==> src/rtl/debounce_pkg.sv <==
// ---------------------------------------------------------------------------
// debounce_pkg
// Shared definitions for the pushbutton debouncer and up/down counter.
//   BTN_ACTIVE_LOW / BTN_ACTIVE_HIGH : raw pin polarity selectors
//   STABLE_CYCLES_12MHZ              : default stable time for the 12 MHz board
//                                      (40 ms at 12 MHz)
//   clog2()                          : ceiling log2, usable in constant context
//   step_e                           : counter step decoded from the press pulses
// ---------------------------------------------------------------------------
package debounce_pkg;

  localparam bit BTN_ACTIVE_LOW  = 1'b1;
  localparam bit BTN_ACTIVE_HIGH = 1'b0;

  localparam int unsigned STABLE_CYCLES_12MHZ = 480000;

  // Number of bits needed to hold values 0 .. value-1.
  function automatic int unsigned clog2(input int unsigned value);
    int unsigned result;
    int unsigned v;
    result = 0;
    v      = (value > 0) ? value - 1 : 0;
    while (v > 0) begin
      result = result + 1;
      v      = v >> 1;
    end
    return result;
  endfunction

  typedef enum logic [1:0] {
    STEP_HOLD,
    STEP_UP,
    STEP_DOWN
  } step_e;

endpackage

==> src/rtl/debounce_channel.sv <==
// ---------------------------------------------------------------------------
// debounce_channel
// Debounces one raw pushbutton input.
//   clk         : system clock, rising edge
//   rst         : synchronous, active-high reset
//   btn_raw     : raw, asynchronous, bouncing pin
//   btn_level   : debounced level, 1 = pressed regardless of ACTIVE_LOW
//   btn_press   : one-cycle pulse in the cycle btn_level rises
//   btn_release : one-cycle pulse in the cycle btn_level falls
// A clean edge on btn_raw reaches btn_level STABLE_CYCLES+2 rising edges after
// it is first sampled: two synchroniser stages plus STABLE_CYCLES filter cycles.
// ---------------------------------------------------------------------------
module debounce_channel
  import debounce_pkg::*;
#(
  parameter int unsigned STABLE_CYCLES = STABLE_CYCLES_12MHZ,
  parameter bit          ACTIVE_LOW    = BTN_ACTIVE_LOW
) (
  input  logic clk,
  input  logic rst,
  input  logic btn_raw,
  output logic btn_level,
  output logic btn_press,
  output logic btn_release
);

  localparam int unsigned        CNT_W    = clog2(STABLE_CYCLES);
  localparam logic [CNT_W-1:0]   CNT_LAST = CNT_W'(STABLE_CYCLES - 1);
  // Synchroniser carries the raw pin, so it idles at the released pin level.
  localparam logic               RAW_IDLE = ACTIVE_LOW;

  logic             sync_q1;
  logic             sync_q2;
  logic             btn_s;
  logic [CNT_W-1:0] stable_cnt;

  // Normalised synchronised input: 1 = pressed.
  assign btn_s = sync_q2 ^ ACTIVE_LOW;

  // NOTE: every flop here is assigned with <= so all of them see the values
  // from before the edge; blocking = would let sync_q2 pick up this cycle's
  // sync_q1 and collapse the two-stage synchroniser into one.
  always_ff @(posedge clk) begin
    if (rst) begin
      sync_q1     <= RAW_IDLE;
      sync_q2     <= RAW_IDLE;
      stable_cnt  <= '0;
      btn_level   <= 1'b0;
      btn_press   <= 1'b0;
      btn_release <= 1'b0;
    end else begin
      sync_q1     <= btn_raw;
      sync_q2     <= sync_q1;
      btn_press   <= 1'b0;
      btn_release <= 1'b0;

      if (btn_s == btn_level) begin
        // Input agrees with the accepted level (or bounced back): restart.
        stable_cnt <= '0;
      end else if (stable_cnt == CNT_LAST) begin
        // Disagreed for STABLE_CYCLES consecutive cycles: accept the new level
        // and flag the edge in the same cycle.
        btn_level   <= btn_s;
        stable_cnt  <= '0;
        btn_press   <= btn_s;
        btn_release <= ~btn_s;
      end else begin
        stable_cnt <= stable_cnt + CNT_W'(1);
      end
    end
  end

endmodule

==> src/rtl/debounced_updown_counter.sv <==
// ---------------------------------------------------------------------------
// debounced_updown_counter
// Debounces NUM_BTNS (>= 2) pushbuttons and drives an up/down counter from
// channel 0 (increment) and channel 1 (decrement). Channels 2+ only provide
// level and pulses.
//   clk         : system clock, rising edge
//   rst         : synchronous, active-high reset
//   btn_raw     : raw, asynchronous, bouncing button pins
//   btn_level   : debounced levels, 1 = pressed
//   btn_press   : one-cycle pulses when a level rises
//   btn_release : one-cycle pulses when a level falls
//   count       : CNT_WIDTH-bit up/down counter
//   count_limit : one-cycle pulse when a step wraps (SATURATE=0) or is
//                 blocked at a limit (SATURATE=1)
// count and count_limit update on the edge after the btn_press pulse.
// ---------------------------------------------------------------------------
module debounced_updown_counter
  import debounce_pkg::*;
#(
  parameter int unsigned NUM_BTNS      = 2,
  parameter int unsigned STABLE_CYCLES = STABLE_CYCLES_12MHZ,
  parameter bit          ACTIVE_LOW    = BTN_ACTIVE_LOW,
  parameter int unsigned CNT_WIDTH     = 4,
  parameter bit          SATURATE      = 1'b0
) (
  input  logic                 clk,
  input  logic                 rst,
  input  logic [NUM_BTNS-1:0]  btn_raw,
  output logic [NUM_BTNS-1:0]  btn_level,
  output logic [NUM_BTNS-1:0]  btn_press,
  output logic [NUM_BTNS-1:0]  btn_release,
  output logic [CNT_WIDTH-1:0] count,
  output logic                 count_limit
);

  localparam logic [CNT_WIDTH-1:0] CNT_MAX = '1;

  for (genvar i = 0; i < NUM_BTNS; i++) begin : g_chan
    debounce_channel #(
      .STABLE_CYCLES(STABLE_CYCLES),
      .ACTIVE_LOW   (ACTIVE_LOW)
    ) u_chan (
      .clk        (clk),
      .rst        (rst),
      .btn_raw    (btn_raw[i]),
      .btn_level  (btn_level[i]),
      .btn_press  (btn_press[i]),
      .btn_release(btn_release[i])
    );
  end

  step_e step;

  // NOTE: step gets a default before the ifs, so every path assigns it and
  // no latch is inferred.
  always_comb begin
    step = STEP_HOLD;
    if (btn_press[0] && !btn_press[1]) begin
      step = STEP_UP;
    end else if (btn_press[1] && !btn_press[0]) begin
      step = STEP_DOWN;
    end
  end

  always_ff @(posedge clk) begin
    if (rst) begin
      count       <= '0;
      count_limit <= 1'b0;
    end else begin
      count_limit <= 1'b0;
      unique case (step)
        STEP_UP: begin
          if (count == CNT_MAX) begin
            count_limit <= 1'b1;
            if (!SATURATE) count <= '0;
          end else begin
            count <= count + CNT_WIDTH'(1);
          end
        end
        STEP_DOWN: begin
          if (count == '0) begin
            count_limit <= 1'b1;
            if (!SATURATE) count <= CNT_MAX;
          end else begin
            count <= count - CNT_WIDTH'(1);
          end
        end
        default: begin
          // Both or neither pressed: hold.
        end
      endcase
    end
  end

endmodule

==> config.mk <==
export PLATFORM = asap7
export DESIGN_NAME = debounced_updown_counter
export DESIGN_NICKNAME = d
export VERILOG_FILES = /design/src/rtl/debounce_pkg.sv /design/src/rtl/debounce_channel.sv /design/src/rtl/debounced_updown_counter.sv
export SDC_FILE = /design/constraint.sdc
export NUM_CORES = 1
export LEC_CHECK = 0
export ABC_AREA = 1
export BUFFER_PORTS_ARGS = -buffer_cell BUFx3_ASAP7_75t_R
export CAP_MARGIN = 25
export CORE_MARGIN = 3
export CORE_UTILIZATION = 45
export CORNER = BC
export DETAILED_ROUTE_END_ITERATION = 16
export SYNTH_ARGS = -nofsm -noshare
export SYNTH_HDL_FRONTEND = slang
export SYNTH_HIERARCHICAL = 1
export SYNTH_MINIMUM_KEEP_SIZE = 0
export SYNTH_SLANG_ARGS = --single-unit
==> constraint.sdc <==
# times in ps, capacitances in fF
create_clock -name clk -period 326 [get_ports clk]
set_clock_uncertainty 20 [all_clocks]
set_input_delay 65.2 -clock clk [delete_from_list [all_inputs] [get_ports clk]]
set_output_delay 65.2 -clock clk [all_outputs]
set_load 10 [all_outputs]
==> asap7_excerpts/config.mk <==
# Some lines of asap7/config.mk
# A value set with ?= is a default, which the design's own settings replace.
export DONT_USE_CELLS          = *x1p*_ASAP7* *xp*_ASAP7*
export DONT_USE_CELLS          += SDF* ICG*
export MIN_ROUTING_LAYER       ?= M2
export MIN_CLK_ROUTING_LAYER   ?= M4
export MAX_ROUTING_LAYER       ?= M7
==> asap7_excerpts/tech.lef <==
# Some lines of asap7/lef/asap7_tech_1x_201209.lef
LAYER M1
  TYPE ROUTING ;
  DIRECTION VERTICAL ;
  PITCH 0.036 ;
  WIDTH 0.018 ;
END M1
LAYER M2
  TYPE ROUTING ;
  DIRECTION HORIZONTAL ;
  WIDTH 0.018 ;
  PITCH 0.045 0.036 ;
END M2
LAYER M3
  TYPE ROUTING ;
  DIRECTION VERTICAL ;
  PITCH 0.036 ;
  WIDTH 0.018 ;
END M3
LAYER M4
  TYPE ROUTING ;
  DIRECTION HORIZONTAL ;
  PITCH 0.048 ;
  WIDTH 0.024 ;
END M4
LAYER M5
  TYPE ROUTING ;
  DIRECTION VERTICAL ;
  PITCH 0.048 ;
  WIDTH 0.024 ;
END M5
LAYER M6
  TYPE ROUTING ;
  DIRECTION HORIZONTAL ;
  PITCH 0.064 ;
  WIDTH 0.032 ;
END M6
LAYER M7
  TYPE ROUTING ;
  DIRECTION VERTICAL ;
  PITCH 0.064 ;
  WIDTH 0.032 ;
  TYPE ROUTING ;
  DIRECTION VERTICAL ;
END M7
# Some lines of asap7/lef/asap7sc7p5t_28_R_1x_220121a.lef
SITE asap7sc7p5t
  CLASS CORE ;
  SIZE 0.054 BY 0.270 ;
END asap7sc7p5t
==> asap7_excerpts/setRC.tcl <==
# Some lines of asap7/setRC.tcl
# Resistance in kohm and capacitance in fF, per um of wire. Final timing uses extracted values instead.
set_layer_rc -layer M2 -resistance 4.62311E-02 -capacitance 1.84542E-01
set_layer_rc -layer M3 -resistance 3.63251E-02 -capacitance 1.53955E-01
set_layer_rc -layer M4 -resistance 2.03083E-02 -capacitance 1.89434E-01
set_layer_rc -layer M5 -resistance 1.93005E-02 -capacitance 1.71593E-01
set_layer_rc -layer M6 -resistance 1.18619E-02 -capacitance 1.76146E-01
set_layer_rc -layer M7 -resistance 1.25311E-02 -capacitance 1.47030E-01
set_wire_rc -signal -resistance 3.23151E-02 -capacitance 1.73323E-01
set_wire_rc -clock -resistance 5.13971E-02 -capacitance 1.44549E-01
==> asap7_excerpts/cells.lib <==
/* Excerpt of the cell library that the flow read, with its values unchanged. Cells: for some kinds
   of gate, the type with the most instances after synthesis of run 1. It also covers part of the
   worst setup path after synthesis of run 1. Some of that path's arcs have their delay table, in
   full. The other tables are samples, cut to their first index points. All files have the units and
   conditions of the first. Everything else is left out. */
/* asap7/lib/NLDM/asap7sc7p5t_INVBUF_RVT_FF_nldm_220122.lib.gz */
library (asap7sc7p5t_INVBUF_RVT_FF_nldm_211120) {
  delay_model : table_lookup;
  capacitive_load_unit (1,ff);
  leakage_power_unit : "1pW";
  time_unit : "1ps";
  voltage_unit : "1V";
  nom_temperature : 0;
  nom_voltage : 0.77;
  operating_conditions (PVT_0P77V_0C) {
    process : 1;
    temperature : 0;
    voltage : 0.77;
  }
  lu_table_template (delay_template_7x7_x1) {
    variable_1 : input_net_transition;
    variable_2 : total_output_net_capacitance;
  }
  cell (BUFx6f_ASAP7_75t_R) {
    area : 0.1458;
    pin (Y) {
      direction : output;
      function : "A";
      timing () {
        related_pin : "A";
        timing_sense : positive_unate;
        timing_type : combinational;
        cell_fall (delay_template_7x7_x1) {
          index_1 ("5, 10, 20, 40, 80, 160, 320");
          index_2 ("2.88, 5.76, 11.52, 23.04, 46.08, 92.16, 184.32");
          values ( \
            "11.6621, 13.293, 16.0337, 20.8956, 30.1405, 48.369, 84.7359", \
            "13.3651, 14.9841, 17.745, 22.5971, 31.841, 50.0699, 86.4332", \
            "16.4406, 18.0847, 20.795, 25.6444, 34.9128, 53.1437, 89.5148", \
            "20.8547, 22.59, 25.426, 30.38, 39.6808, 57.9089, 94.2168", \
            "27.0463, 28.9333, 31.9833, 37.1106, 46.4456, 64.7215, 101.006", \
            "35.7222, 37.8226, 41.1084, 46.4533, 55.8543, 74.0139, 110.301", \
            "48.2373, 50.5824, 54.2681, 60.1279, 69.7688, 87.9994, 124.265" \
          );
        }
      }
    }
    pin (A) {
      direction : input;
      capacitance : 1.33316;
      rise_capacitance : 1.33316;
      fall_capacitance : 1.32962;
    }
  }
  cell (INVx1_ASAP7_75t_R) {
    area : 0.04374;
    leakage_power () {
      value : 32.6162;
    }
    pin (Y) {
      direction : output;
      function : "!A";
      timing () {
        related_pin : "A";
        timing_sense : negative_unate;
        timing_type : combinational;
        cell_fall (delay_template_7x7_x1) {
          index_1 ("5, 10, 20, 40, 80, 160, 320");
          index_2 ("0.72, 1.44, 2.88, 5.76, 11.52, 23.04, 46.08");
          values ( \
            "4.69356, 6.37879, 9.72935, 16.3992, 29.7051, 56.2699, 109.458", \
            "5.91043, 7.93671, 11.3697, 17.9746, 31.2557, 57.8164, 110.967", \
            "7.4414, 10.1602, 14.3589, 21.2492, 34.4354, 61.0358, 114.182", \
            "9.35102, 13.0167, 18.6943, 27.2499, 40.9069, 67.4718, 120.526", \
            "11.6061, 16.525, 24.021, 35.6269, 53.035, 80.1167, 133.667", \
            "14.0438, 20.6049, 30.6629, 45.8437, 69.4384, 104.651, 159.314", \
            "15.9662, 24.7547, 38.2493, 58.9832, 90.5531, 137.12, 207.424" \
          );
        }
      }
    }
    pin (A) {
      direction : input;
      capacitance : 0.683716;
      rise_capacitance : 0.683678;
      fall_capacitance : 0.683716;
    }
  }
}
/* asap7/lib/NLDM/asap7sc7p5t_OA_RVT_FF_nldm_211120.lib.gz */
library (asap7sc7p5t_OA_RVT_FF_nldm_211120) {
  cell (OAI21x1_ASAP7_75t_R) {
    area : 0.11664;
    leakage_power () {
      value : 91.5746;
    }
    pin (Y) {
      direction : output;
      function : "(!A1 * !A2) + (!B)";
    }
    pin (A1) {
      direction : input;
      capacitance : 1.23921;
      rise_capacitance : 1.23921;
      fall_capacitance : 1.22492;
    }
    pin (A2) {
      direction : input;
      capacitance : 1.07892;
      rise_capacitance : 1.07761;
      fall_capacitance : 1.07892;
    }
    pin (B) {
      direction : input;
      capacitance : 1.37889;
      rise_capacitance : 1.37827;
      fall_capacitance : 1.37889;
    }
  }
}
/* asap7/lib/NLDM/asap7sc7p5t_SIMPLE_RVT_FF_nldm_211120.lib.gz */
library (asap7sc7p5t_SIMPLE_RVT_FF_nldm_250407) {
  cell (NAND2x1_ASAP7_75t_R) {
    area : 0.08748;
    cell_leakage_power : 73.0228;
    leakage_power () {
      value : 73.0228;
    }
    pin (Y) {
      direction : output;
      function : "(!A) + (!B)";
    }
    pin (A) {
      direction : input;
      capacitance : 1.07898;
      rise_capacitance : 1.07898;
      fall_capacitance : 1.04531;
    }
    pin (B) {
      direction : input;
      capacitance : 1.08055;
      rise_capacitance : 1.07894;
      fall_capacitance : 1.08055;
    }
  }
  cell (NOR2x1_ASAP7_75t_R) {
    area : 0.08748;
    cell_leakage_power : 45.8729;
    leakage_power () {
      value : 45.8729;
    }
    pin (Y) {
      direction : output;
      function : "(!A * !B)";
    }
    pin (A) {
      direction : input;
      capacitance : 1.08944;
      rise_capacitance : 1.05275;
      fall_capacitance : 1.08944;
    }
    pin (B) {
      direction : input;
      capacitance : 1.10419;
      rise_capacitance : 1.10419;
      fall_capacitance : 1.10223;
    }
  }
}
/* asap7/lib/NLDM/asap7sc7p5t_SEQ_RVT_FF_nldm_220123.lib */
library (asap7sc7p5t_SEQ_RVT_FF_nldm_220123) {
  lu_table_template (delay_template_7x7) {
    variable_1 : input_net_transition;
    variable_2 : total_output_net_capacitance;
  }
  power_lut_template (passive_power_template_7x1) {
    variable_1 : input_transition_time;
  }
  cell (DFFHQNx1_ASAP7_75t_R) {
    area : 0.2916;
    leakage_power () {
      value : 150.698;
    }
    pin (QN) {
      direction : output;
      function : "IQN";
      timing () {
        related_pin : "CLK";
        timing_sense : non_unate;
        timing_type : rising_edge;
        cell_rise (delay_template_7x7) {
          index_1 ("5, 10, 20, 40, 80, 160, 320");
          index_2 ("0.72, 1.44, 2.88, 5.76, 11.52, 23.04, 46.08");
          values ( \
            "33.7549, 37.0862, 42.5329, 51.6495, 67.6078, 98.0141, 158.312", \
            "35.3278, 38.6193, 44.0722, 53.2093, 69.1807, 99.5755, 159.863", \
            "37.8917, 41.225, 46.6707, 55.7888, 71.7458, 102.15, 162.447", \
            "41.5975, 44.9369, 50.3807, 59.4977, 75.4545, 105.863, 166.15", \
            "46.4214, 49.7606, 55.2055, 64.3239, 80.2705, 110.691, 170.977", \
            "52.6827, 56.0193, 61.4665, 70.5944, 86.5556, 116.977, 177.287", \
            "60.1412, 63.481, 68.9239, 78.0464, 94.0076, 124.42, 184.711" \
          );
        }
      }
    }
    pin (CLK) {
      direction : input;
      capacitance : 0.52201;
      rise_capacitance : 0.517449;
      fall_capacitance : 0.52201;
      internal_power () {
        when : "(!D * !QN)";
        fall_power (passive_power_template_7x1) {
          index_1 ("5, 10");
          values ( \
            "0.729938, 0.724046" \
          );
        }
      }
    }
    pin (D) {
      direction : input;
      capacitance : 0.62135;
      rise_capacitance : 0.62135;
      fall_capacitance : 0.619256;
    }
    ff (IQN,IQNN) {
      clocked_on : "CLK";
      next_state : "!D";
    }
  }
}
## Use of the excerpt's cells after synthesis of run 1

Instances and area:

| cell type | count | area of all instances (µm²) |
|---|---|---|
| NOR2x1 | 62 | 5.424 |
| DFFHQNx1 | 53 | 15.455 |
| INVx1 | 47 | 2.056 |
| NAND2x1 | 28 | 2.449 |
| OAI21x1 | 21 | 2.449 |
| BUFx6f | 2 | 0.292 |
| types not in the excerpt (20) | 112 | 14.361 |
| total | 325 | 42.486 |

## Worst setup path after synthesis of run 1, arc by arc

OpenSTA, ideal clock, no wires.

| launch | value |
|---|---|
| kind | register -> register |
| launch clock arrival | 0.0 ps |

Arc by arc:

| cell type | arc | edge in and out | input slew (ps) | load capacitance (fF) | arc delay (ps) | arrival at the output (ps) |
|---|---|---|---|---|---|---|
| DFFHQNx1 | CLK->QN | rise->rise | 0.0 | 2.35 | 39.0 | 39.0 |
| INVx1 | A->Y | rise->fall | 22.8 | 10.61 | 33.2 | 72.2 |
| AO21x1 | A1->Y | fall->fall | 54.1 | 2.60 | 30.4 | 102.6 |
| AOI21x1 | B->Y | fall->rise | 16.9 | 2.60 | 16.1 | 118.7 |
| OAI21x1 | B->Y | rise->fall | 22.2 | 10.08 | 30.5 | 149.2 |
| BUFx6f | A->Y | fall->fall | 49.8 | 11.84 | 27.2 | 176.4 |
| AOI21x1 | B->Y | fall->rise | 14.8 | 0.62 | 9.9 | 186.2 |

| at the end point | value |
|---|---|
| data arrival time | 186.2 ps |
| required time | 291.0 ps |
| setup slack | 104.8 ps |

==> reports/summary.json, run 1 <==
{
  "detail_route.wirelength": {"value": 555, "unit": "um"},
  "async_flop_share": {"value": 0},
  "final_layout_size_suffix_gt1_frac": {"value": 0.2464},
  "synth_flop_cell": {"value": "DFFHQNx1_ASAP7_75t_R"},
  "layout_common_cells": {"value": "62 x NOR2x1_ASAP7_75t_R, 53 x DFFHQNx1_ASAP7_75t_R, 47 x INVx1_ASAP7_75t_R"},
  "number_of_distinct_library_cells_after_synthesis": {"value": 26},
  "outcome": {"value": "finished, final reports clean"},
  "max_freq": {"value": 4.224, "unit": "GHz"},
  "timing_hold_violations_final": {"value": 0},
  "synth_nets": {"value": 329},
  "final_max_slew_viol_count": {"value": 0},
  "finalNetCount": {"value": 348},
  "finalNonFillerCells": {"value": 415},
  "post-synth-top-area-cell": {"value": "DFFHQNx1_ASAP7_75t_R"},
  "worst_slack": {"value": 89.28, "unit": "ps"},
  "cpMaxStageDelayCell": {"value": "DFFHQNx1_ASAP7_75t_R"},
  "cp_slowest_stage_delay": {"value": 53, "unit": "ps"},
  "synth_comb_area_leader": {"value": "simple AND/OR/NAND/NOR gates"},
  "die_x": {"value": 15.72, "unit": "um"},
  "min_clock_period_post_route": {"value": 236.7, "unit": "ps"},
  "clock_tree.buffer_depth": {"value": 2},
  "globalplace.congestion": {"value": 0.4927},
  "crit_path_frequent_cell": {"value": "NOR2x2_ASAP7_75t_R"},
  "ys_top_cells_by_area": {"value": "DFFHQNx1_ASAP7_75t_R 36%, NOR2x1_ASAP7_75t_R 13%, NAND2x1_ASAP7_75t_R 5.8%"},
  "fin_setup_tns": {"value": 0, "unit": "ps"},
  "crit_type": {"value": "reg2reg"},
  "cts_made_buffers": {"value": 5},
  "cts.sink_count": {"value": 53},
  "synth_cells": {"value": 325},
  "cp_data_arrival_time": {"value": 248, "unit": "ps"},
  "timing.critical_path.fanout_max": {"value": 18},
  "post_cts_resize_count": {"value": 0},
  "cap_violations": {"value": 0},
  "yosys_warns": {"value": 34},
  "count_of_standard_cell_rows": {"value": 35},
  "drt_first_pass_iters": {"value": 2},
  "setup_viol_count_final": {"value": 0},
  "hpwlAfterDp": {"value": 436, "unit": "um"},
  "gr-usage-m2": {"value": 0.06500},
  "cp_data_required_time": {"value": 337, "unit": "ps"},
  "worstSkewPairLatency": {"value": 44, "unit": "ps"},
  "ant_nets": {"value": 0},
  "placeableCoreArea": {"value": 91.34, "unit": "sq um"},
  "synth_xor_xnor_area_share": {"value": 0.08305},
  "area_delta_synth_final": {"value": 8.923, "unit": "%"},
  "number_of_hold_buffers_added_after_cts": {"value": 0},
  "vdd.ir_drop.worst": {"value": 2228, "unit": "uV"},
  "placedInstanceArea": {"value": 45.46, "unit": "sq um"},
  "crit_chain": {"value": "NOR2x2 -> NAND2x2 -> NOR2x2 -> INVx3 -> OAI21x1 -> AOI21x1"},
  "dp_worst_setup_slack": {"value": 90.25, "unit": "ps"},
  "globalRouteOverflowTotal": {"value": 0},
  "die_h": {"value": 15.72, "unit": "um"},
  "filler_cell_count": {"value": 495},
  "groute.layer.m4.usage": {"value": 0.009542},
  "adder_cell_share_of_the_synthesized_area": {"value": 0},
  "compound_gate_portion_of_the_synthesized_area": {"value": 0.1198},
  "port-buffer-count": {"value": 14},
  "mostFrequentLayoutCell": {"value": "NOR2x1_ASAP7_75t_R"},
  "post-route-drc-count": {"value": 0},
  "synthesis.area_per_instance": {"value": 0.1307, "unit": "sq um"},
  "crit_path_capture_type": {"value": "flip-flop"},
  "grt_start_max_net_pins": {"value": 19},
  "post_route_clock_period_utilization": {"value": 0.7261},
  "via_per_inst": {"value": 5.605},
  "cp.buffers_inverters": {"value": 1},
  "synthDominantCellAreaShare": {"value": 0.3638},
  "timing.max_slew.rel_slack": {"value": 0.5396},
  "netlist_area": {"value": 42.49, "unit": "sq um"},
  "min_path_type": {"value": "in2reg"},
  "gr-usage-m3": {"value": 0.05564},
  "route.detailed.wl_per_inst": {"value": 1.337, "unit": "um"},
  "layout.core_utilization": {"value": 0.5066},
  "hold_slack": {"value": 10.59, "unit": "ps"},
  "first_iter_violations": {"value": 36},
  "start_util": {"value": 0.4651},
  "htreeDepth": {"value": 2},
  "dieArea": {"value": 247.0, "unit": "sq um"},
  "ctsRootBufferMaster": {"value": "BUFx2_ASAP7_75t_R"},
  "post-route-cell-area": {"value": 46.28, "unit": "sq um"},
  "cp_top_family": {"value": "compound AO/OA/AOI/OAI gates"},
  "first_global_vias": {"value": 2263},
  "cts_setup_buffers": {"value": 0},
  "grt.total_usage": {"value": 0.02873},
  "cts_tree": {"value": "built"},
  "synthSimpleGateAreaFrac": {"value": 0.3662},
  "ioPinCount": {"value": 15},
  "crit_path_launch_type": {"value": "flip-flop"},
  "most_utilized_layer_in_the_global_route_result": {"value": "M2"},
  "rsz0062_at_grt": {"value": "no"},
  "ys_seq_area_frac": {"value": 0.3638},
  "dr_total_vias": {"value": 2326},
  "worst-slew-pin-transition": {"value": 147.3, "unit": "ps"},
  "power-per-cell-area": {"value": 8431, "unit": "nW/um^2"},
  "cellLeakagePower": {"value": 27.21, "unit": "nW"},
  "ys_seq_elements": {"value": 53},
  "placed_cells": {"value": 407},
  "grt_pass1_wl": {"value": 958, "unit": "um"},
  "final_antenna_diode_count": {"value": 0},
  "report.power.total": {"value": 390.2, "unit": "uW"},
  "clkTransAtPathRegs": {"value": 38, "unit": "ps"}
}
-- per-layer routing --
layer	up-vias	part of all wire	routed length (um)
M6	0	0	0
M7	-	0	0
M1	1038	-	-
M2	1230	0.46	256
M5	0	0.031	17
M3	46	0.47	259
M4	12	0.038	21
-- registers in the layout, indices dropped and copies added, names as in the netlist --
| register | flops |
|---|---|
| g_chan.u_chan/stable_cnt | 38 |
| count | 4 |
| g_chan.u_chan/btn_level | 2 |
| g_chan.u_chan/btn_press | 2 |
| g_chan.u_chan/btn_release | 2 |
| g_chan.u_chan/sync_q1 | 2 |
| g_chan.u_chan/sync_q2 | 2 |
| count_limit | 1 |
-- where the power goes --
part	internal, mW	total, mW	leakage (nW)	switching, mW
logic	0.00349	0.00963	18.0	0.00612
registers	0.245	0.246	8.63	0.00119
clock network	0.0524	0.135	0.614	0.0823
total	0.301	0.390	27.2	0.0896
-- cells by family (layout without fill, tap and decap cells) --
| kind of cell | count (synthesis) | after routing |
|---|---|---|
| xor gates and xnor gates | 22 | 22 |
| and+or+nand+nor | 150 | 150 |
| buffers and inverters | 55 | 75 |
| DFF | 53 | 53 |
| AOI/OAI and AO/OA | 45 | 45 |
-- area by class of cell --
type | count | area [sq um] | area share
well taps | 70 | 2.041 | 0.04411
clock buffers | 7 | 0.7144 | 0.01544
multi-input cells | 217 | 24.17 | 0.5224
inverters | 53 | 2.566 | 0.05545
flip-flops and latches | 53 | 15.45 | 0.3340
clock inverters | 1 | 0.1021 | 0.002205
repair buffers | 14 | 1.225 | 0.02647
-- cell usage after synthesis (2+ instances only) --
| master | n |
|---|---|
| NAND2x2_ASAP7_75t_R | 6 |
| XNOR2x2_ASAP7_75t_R | 8 |
| NAND3x1_ASAP7_75t_R | 14 |
| OR2x2_ASAP7_75t_R | 2 |
| AOI21x1_ASAP7_75t_R | 16 |
| OA21x2_ASAP7_75t_R | 3 |
| BUFx6f_ASAP7_75t_R | 2 |
| AND3x1_ASAP7_75t_R | 6 |
| XOR2x2_ASAP7_75t_R | 14 |
| INVx1_ASAP7_75t_R | 47 |
| NOR2x1_ASAP7_75t_R | 62 |
| AO21x1_ASAP7_75t_R | 4 |
| INVx3_ASAP7_75t_R | 3 |
| AND2x2_ASAP7_75t_R | 13 |
| NAND2x1_ASAP7_75t_R | 28 |
| OAI21x1_ASAP7_75t_R | 21 |
| NOR3x1_ASAP7_75t_R | 7 |
| NOR2x2_ASAP7_75t_R | 7 |
| DFFHQNx1_ASAP7_75t_R | 53 |
| AND4x1_ASAP7_75t_R | 2 |
| AND4x2_ASAP7_75t_R | 2 |
-- final timing paths --
check | start | to | slack (ps) | depth (start not counted)
min reg2reg | g_chan[0].u_chan/sync_q1$_SDFF_PP1_ | g_chan[0].u_chan/sync_q2$_SDFF_PP1_ | 11 | 1
min | btn_raw[0] | g_chan[0].u_chan/sync_q1$_SDFF_PP1_ | 11 | 2
max reg2reg | g_chan[1].u_chan/stable_cnt[0]$_SDFF_PP0_ | g_chan[1].u_chan/stable_cnt[15]$_SDFF_PP0_ | 89 | 6
max | g_chan[1].u_chan/stable_cnt[0]$_SDFF_PP0_ | g_chan[1].u_chan/stable_cnt[15]$_SDFF_PP0_ | 89 | 6
Note: power is estimated with default switching activity, not from simulation.
==> run 2: changes to the inputs <==
PLACE_DENSITY = 0.66   (was not set)
clock period = 190 ps   (was 326 ps; I/O delays follow)
==> run 2 against run 1 <==
Net effect: sequential share of layout area decreased by 3.6 points; die area unchanged; first-iteration DRC count shrank 67%; utilization grew 6.4 points; power increased by 84%; routed wire length increased by 7.6%; critical path depth is 4 lower; setup slack worse by 84 ps; sequential power up 72%; largest power group unchanged.
==> reports/summary.json, run 2 (same netlist as run 1, synthesis figures left out) <==
{
  "count_of_standard_cell_rows": {"value": 35},
  "grt_pass1_wl": {"value": 1.028, "unit": "mm"},
  "detail_route.wirelength": {"value": 597, "unit": "um"},
  "grt.total_usage": {"value": 0.03054},
  "area_delta_synth_final": {"value": 22.75, "unit": "%"},
  "cts.sink_count": {"value": 53},
  "placeableCoreArea": {"value": 91.34, "unit": "sq um"},
  "crit_path_capture_type": {"value": "primary output"},
  "min_path_type": {"value": "reg2reg"},
  "outcome": {"value": "finished, final reports clean"},
  "registers.top_by_ff_count": {"value": "g_chan.u_chan/stable_cnt"},
  "cp_data_required_time": {"value": 132, "unit": "ps"},
  "die_h": {"value": 15.72, "unit": "um"},
  "filler_cell_count": {"value": 516},
  "ioPinCount": {"value": 15},
  "worstSkewPairLatency": {"value": 45, "unit": "ps"},
  "worst_slack": {"value": 4.912, "unit": "ps"},
  "via_per_inst": {"value": 5.391},
  "largest_register_ffs": {"value": 38},
  "first_iter_violations": {"value": 12},
  "finalNetCount": {"value": 403},
  "port-buffer-count": {"value": 14},
  "ant_nets": {"value": 0},
  "max_freq": {"value": 5.403, "unit": "GHz"},
  "timing.critical_path.fanout_max": {"value": 2},
  "clock_tree.buffer_depth": {"value": 2},
  "power-per-cell-area": {"value": 13750, "unit": "nW/um^2"},
  "fin_setup_tns": {"value": 0, "unit": "ps"},
  "drt_first_pass_iters": {"value": 2},
  "cts_made_buffers": {"value": 5},
  "biggestRegsByFlops": {"value": "g_chan.u_chan/stable_cnt x38, count x4"},
  "final_antenna_diode_count": {"value": 0},
  "die_x": {"value": 15.72, "unit": "um"},
  "layout.core_utilization": {"value": 0.5710},
  "vdd.ir_drop.worst": {"value": 5713, "unit": "uV"},
  "globalplace.congestion": {"value": 0.5034},
  "cellLeakagePower": {"value": 36.02, "unit": "nW"},
  "final_max_slew_viol_count": {"value": 0},
  "mostFrequentLayoutCell": {"value": "NOR2x1_ASAP7_75t_R"},
  "cap_violations": {"value": 0},
  "dr_total_vias": {"value": 2534},
  "hold_slack": {"value": 9.618, "unit": "ps"},
  "post-route-drc-count": {"value": 0},
  "dieArea": {"value": 247.0, "unit": "sq um"},
  "layout_common_cells": {"value": "62 x NOR2x1_ASAP7_75t_R, 52 x BUFx3_ASAP7_75t_R, 48 x DFFHQNx1_ASAP7_75t_R"},
  "globalRouteOverflowTotal": {"value": 0},
  "worst-slew-pin-transition": {"value": 50.65, "unit": "ps"},
  "rsz0062_at_grt": {"value": "yes"},
  "cp_data_arrival_time": {"value": 127, "unit": "ps"},
  "timing.max_slew.rel_slack": {"value": 0.8417},
  "route.detailed.wl_per_inst": {"value": 1.270, "unit": "um"},
  "post_route_clock_period_utilization": {"value": 0.9741},
  "cts_tree": {"value": "built"},
  "grt_start_max_net_pins": {"value": 19},
  "htreeDepth": {"value": 2},
  "hpwlAfterDp": {"value": 469.3, "unit": "um"},
  "dp_worst_setup_slack": {"value": 0.3138, "unit": "ps"},
  "crit_path_launch_type": {"value": "flip-flop"},
  "first_global_vias": {"value": 2521},
  "timing_hold_violations_final": {"value": 0},
  "crit_type": {"value": "reg2out"},
  "ctsRootBufferMaster": {"value": "BUFx2_ASAP7_75t_R"},
  "final_layout_size_suffix_gt1_frac": {"value": 0.3825},
  "min_clock_period_post_route": {"value": 185.1, "unit": "ps"},
  "setup_viol_count_final": {"value": 0},
  "clkTransAtPathRegs": {"value": 40, "unit": "ps"},
  "start_util": {"value": 0.4651}
}
## run 2: cell types whose count changed in the layout (fill, tap and decap cells not counted), sizes merged
cell / previous run / this run
BUF: 21 / 75
CKINVDC: 0 / 1
## run 2: cell type report
cell class	count	area (sq um)	area share
flip-flops and latches	53	15.53	0.2977
repair buffers	69	6.459	0.1238
well taps	70	2.041	0.03914
inverters	53	2.668	0.05116
multi-input cells	217	24.23	0.4646
clock inverters	2	0.4228	0.008107
clock buffers	6	0.8019	0.01538
## run 2: worst max-delay path, cell delays in order (launching register included)
cell and delay [ps]:
DFFHQNx2_ASAP7_75t_R 57, INVx8_ASAP7_75t_R 8, BUFx12f_ASAP7_75t_R 14
## run 2: metrics by stage
stage	instances	area (sq um)	power, mW
floorplan	325	42.53	0.4520
finish	470	52.15	0.7171
global route	470	52.15	0.7356
detailed placement	440	48.62	0.4573
CTS	462	51.23	0.7227
global placement	440	48.62	0.4572
## run 2: path summary, 6_finish.rpt
path,cells after the start,slack [ps],start,end
setup / recovery,2,5,count[2]$_SDFFE_PP0P_,count[2]
hold / removal,1,10,g_chan[0].u_chan/sync_q1$_SDFF_PP1_,g_chan[0].u_chan/sync_q2$_SDFF_PP1_
setup reg to reg,5,5,g_chan[1].u_chan/stable_cnt[4]$_SDFF_PP0_,g_chan[1].u_chan/stable_cnt[0]$_SDFF_PP0_
hold reg to reg,1,10,g_chan[0].u_chan/sync_q1$_SDFF_PP1_,g_chan[0].u_chan/sync_q2$_SDFF_PP1_
## run 2: report_power, final
group	leakage, nW	switching [mW]	internal [mW]
combinational	26.3	0.0122	0.0112
clock	0.850	0.153	0.118
sequential	8.85	0.00210	0.420
## run 2: routing by layer
| layer | routed length, um | global-route usage |
|---|---|---|
| M7 | 0 | 0 |
| M6 | 0 | 0 |
| M5 | 19 | 0.01018 |
| M4 | 23 | 0.009065 |
| M3 | 289 | 0.06202 |
| M2 | 264 | 0.06618 |
## run 2: what timing repair did
item / 4_1_cts / 5_1_grt
setup buffers: 5 / 8
gates resized for setup: 10 / 8
hold buffers: 9 / 0
gates cloned: 0 / 0
endpoints found under the hold margin: 10 / 0
setup endpoints to repair: 6 / 29
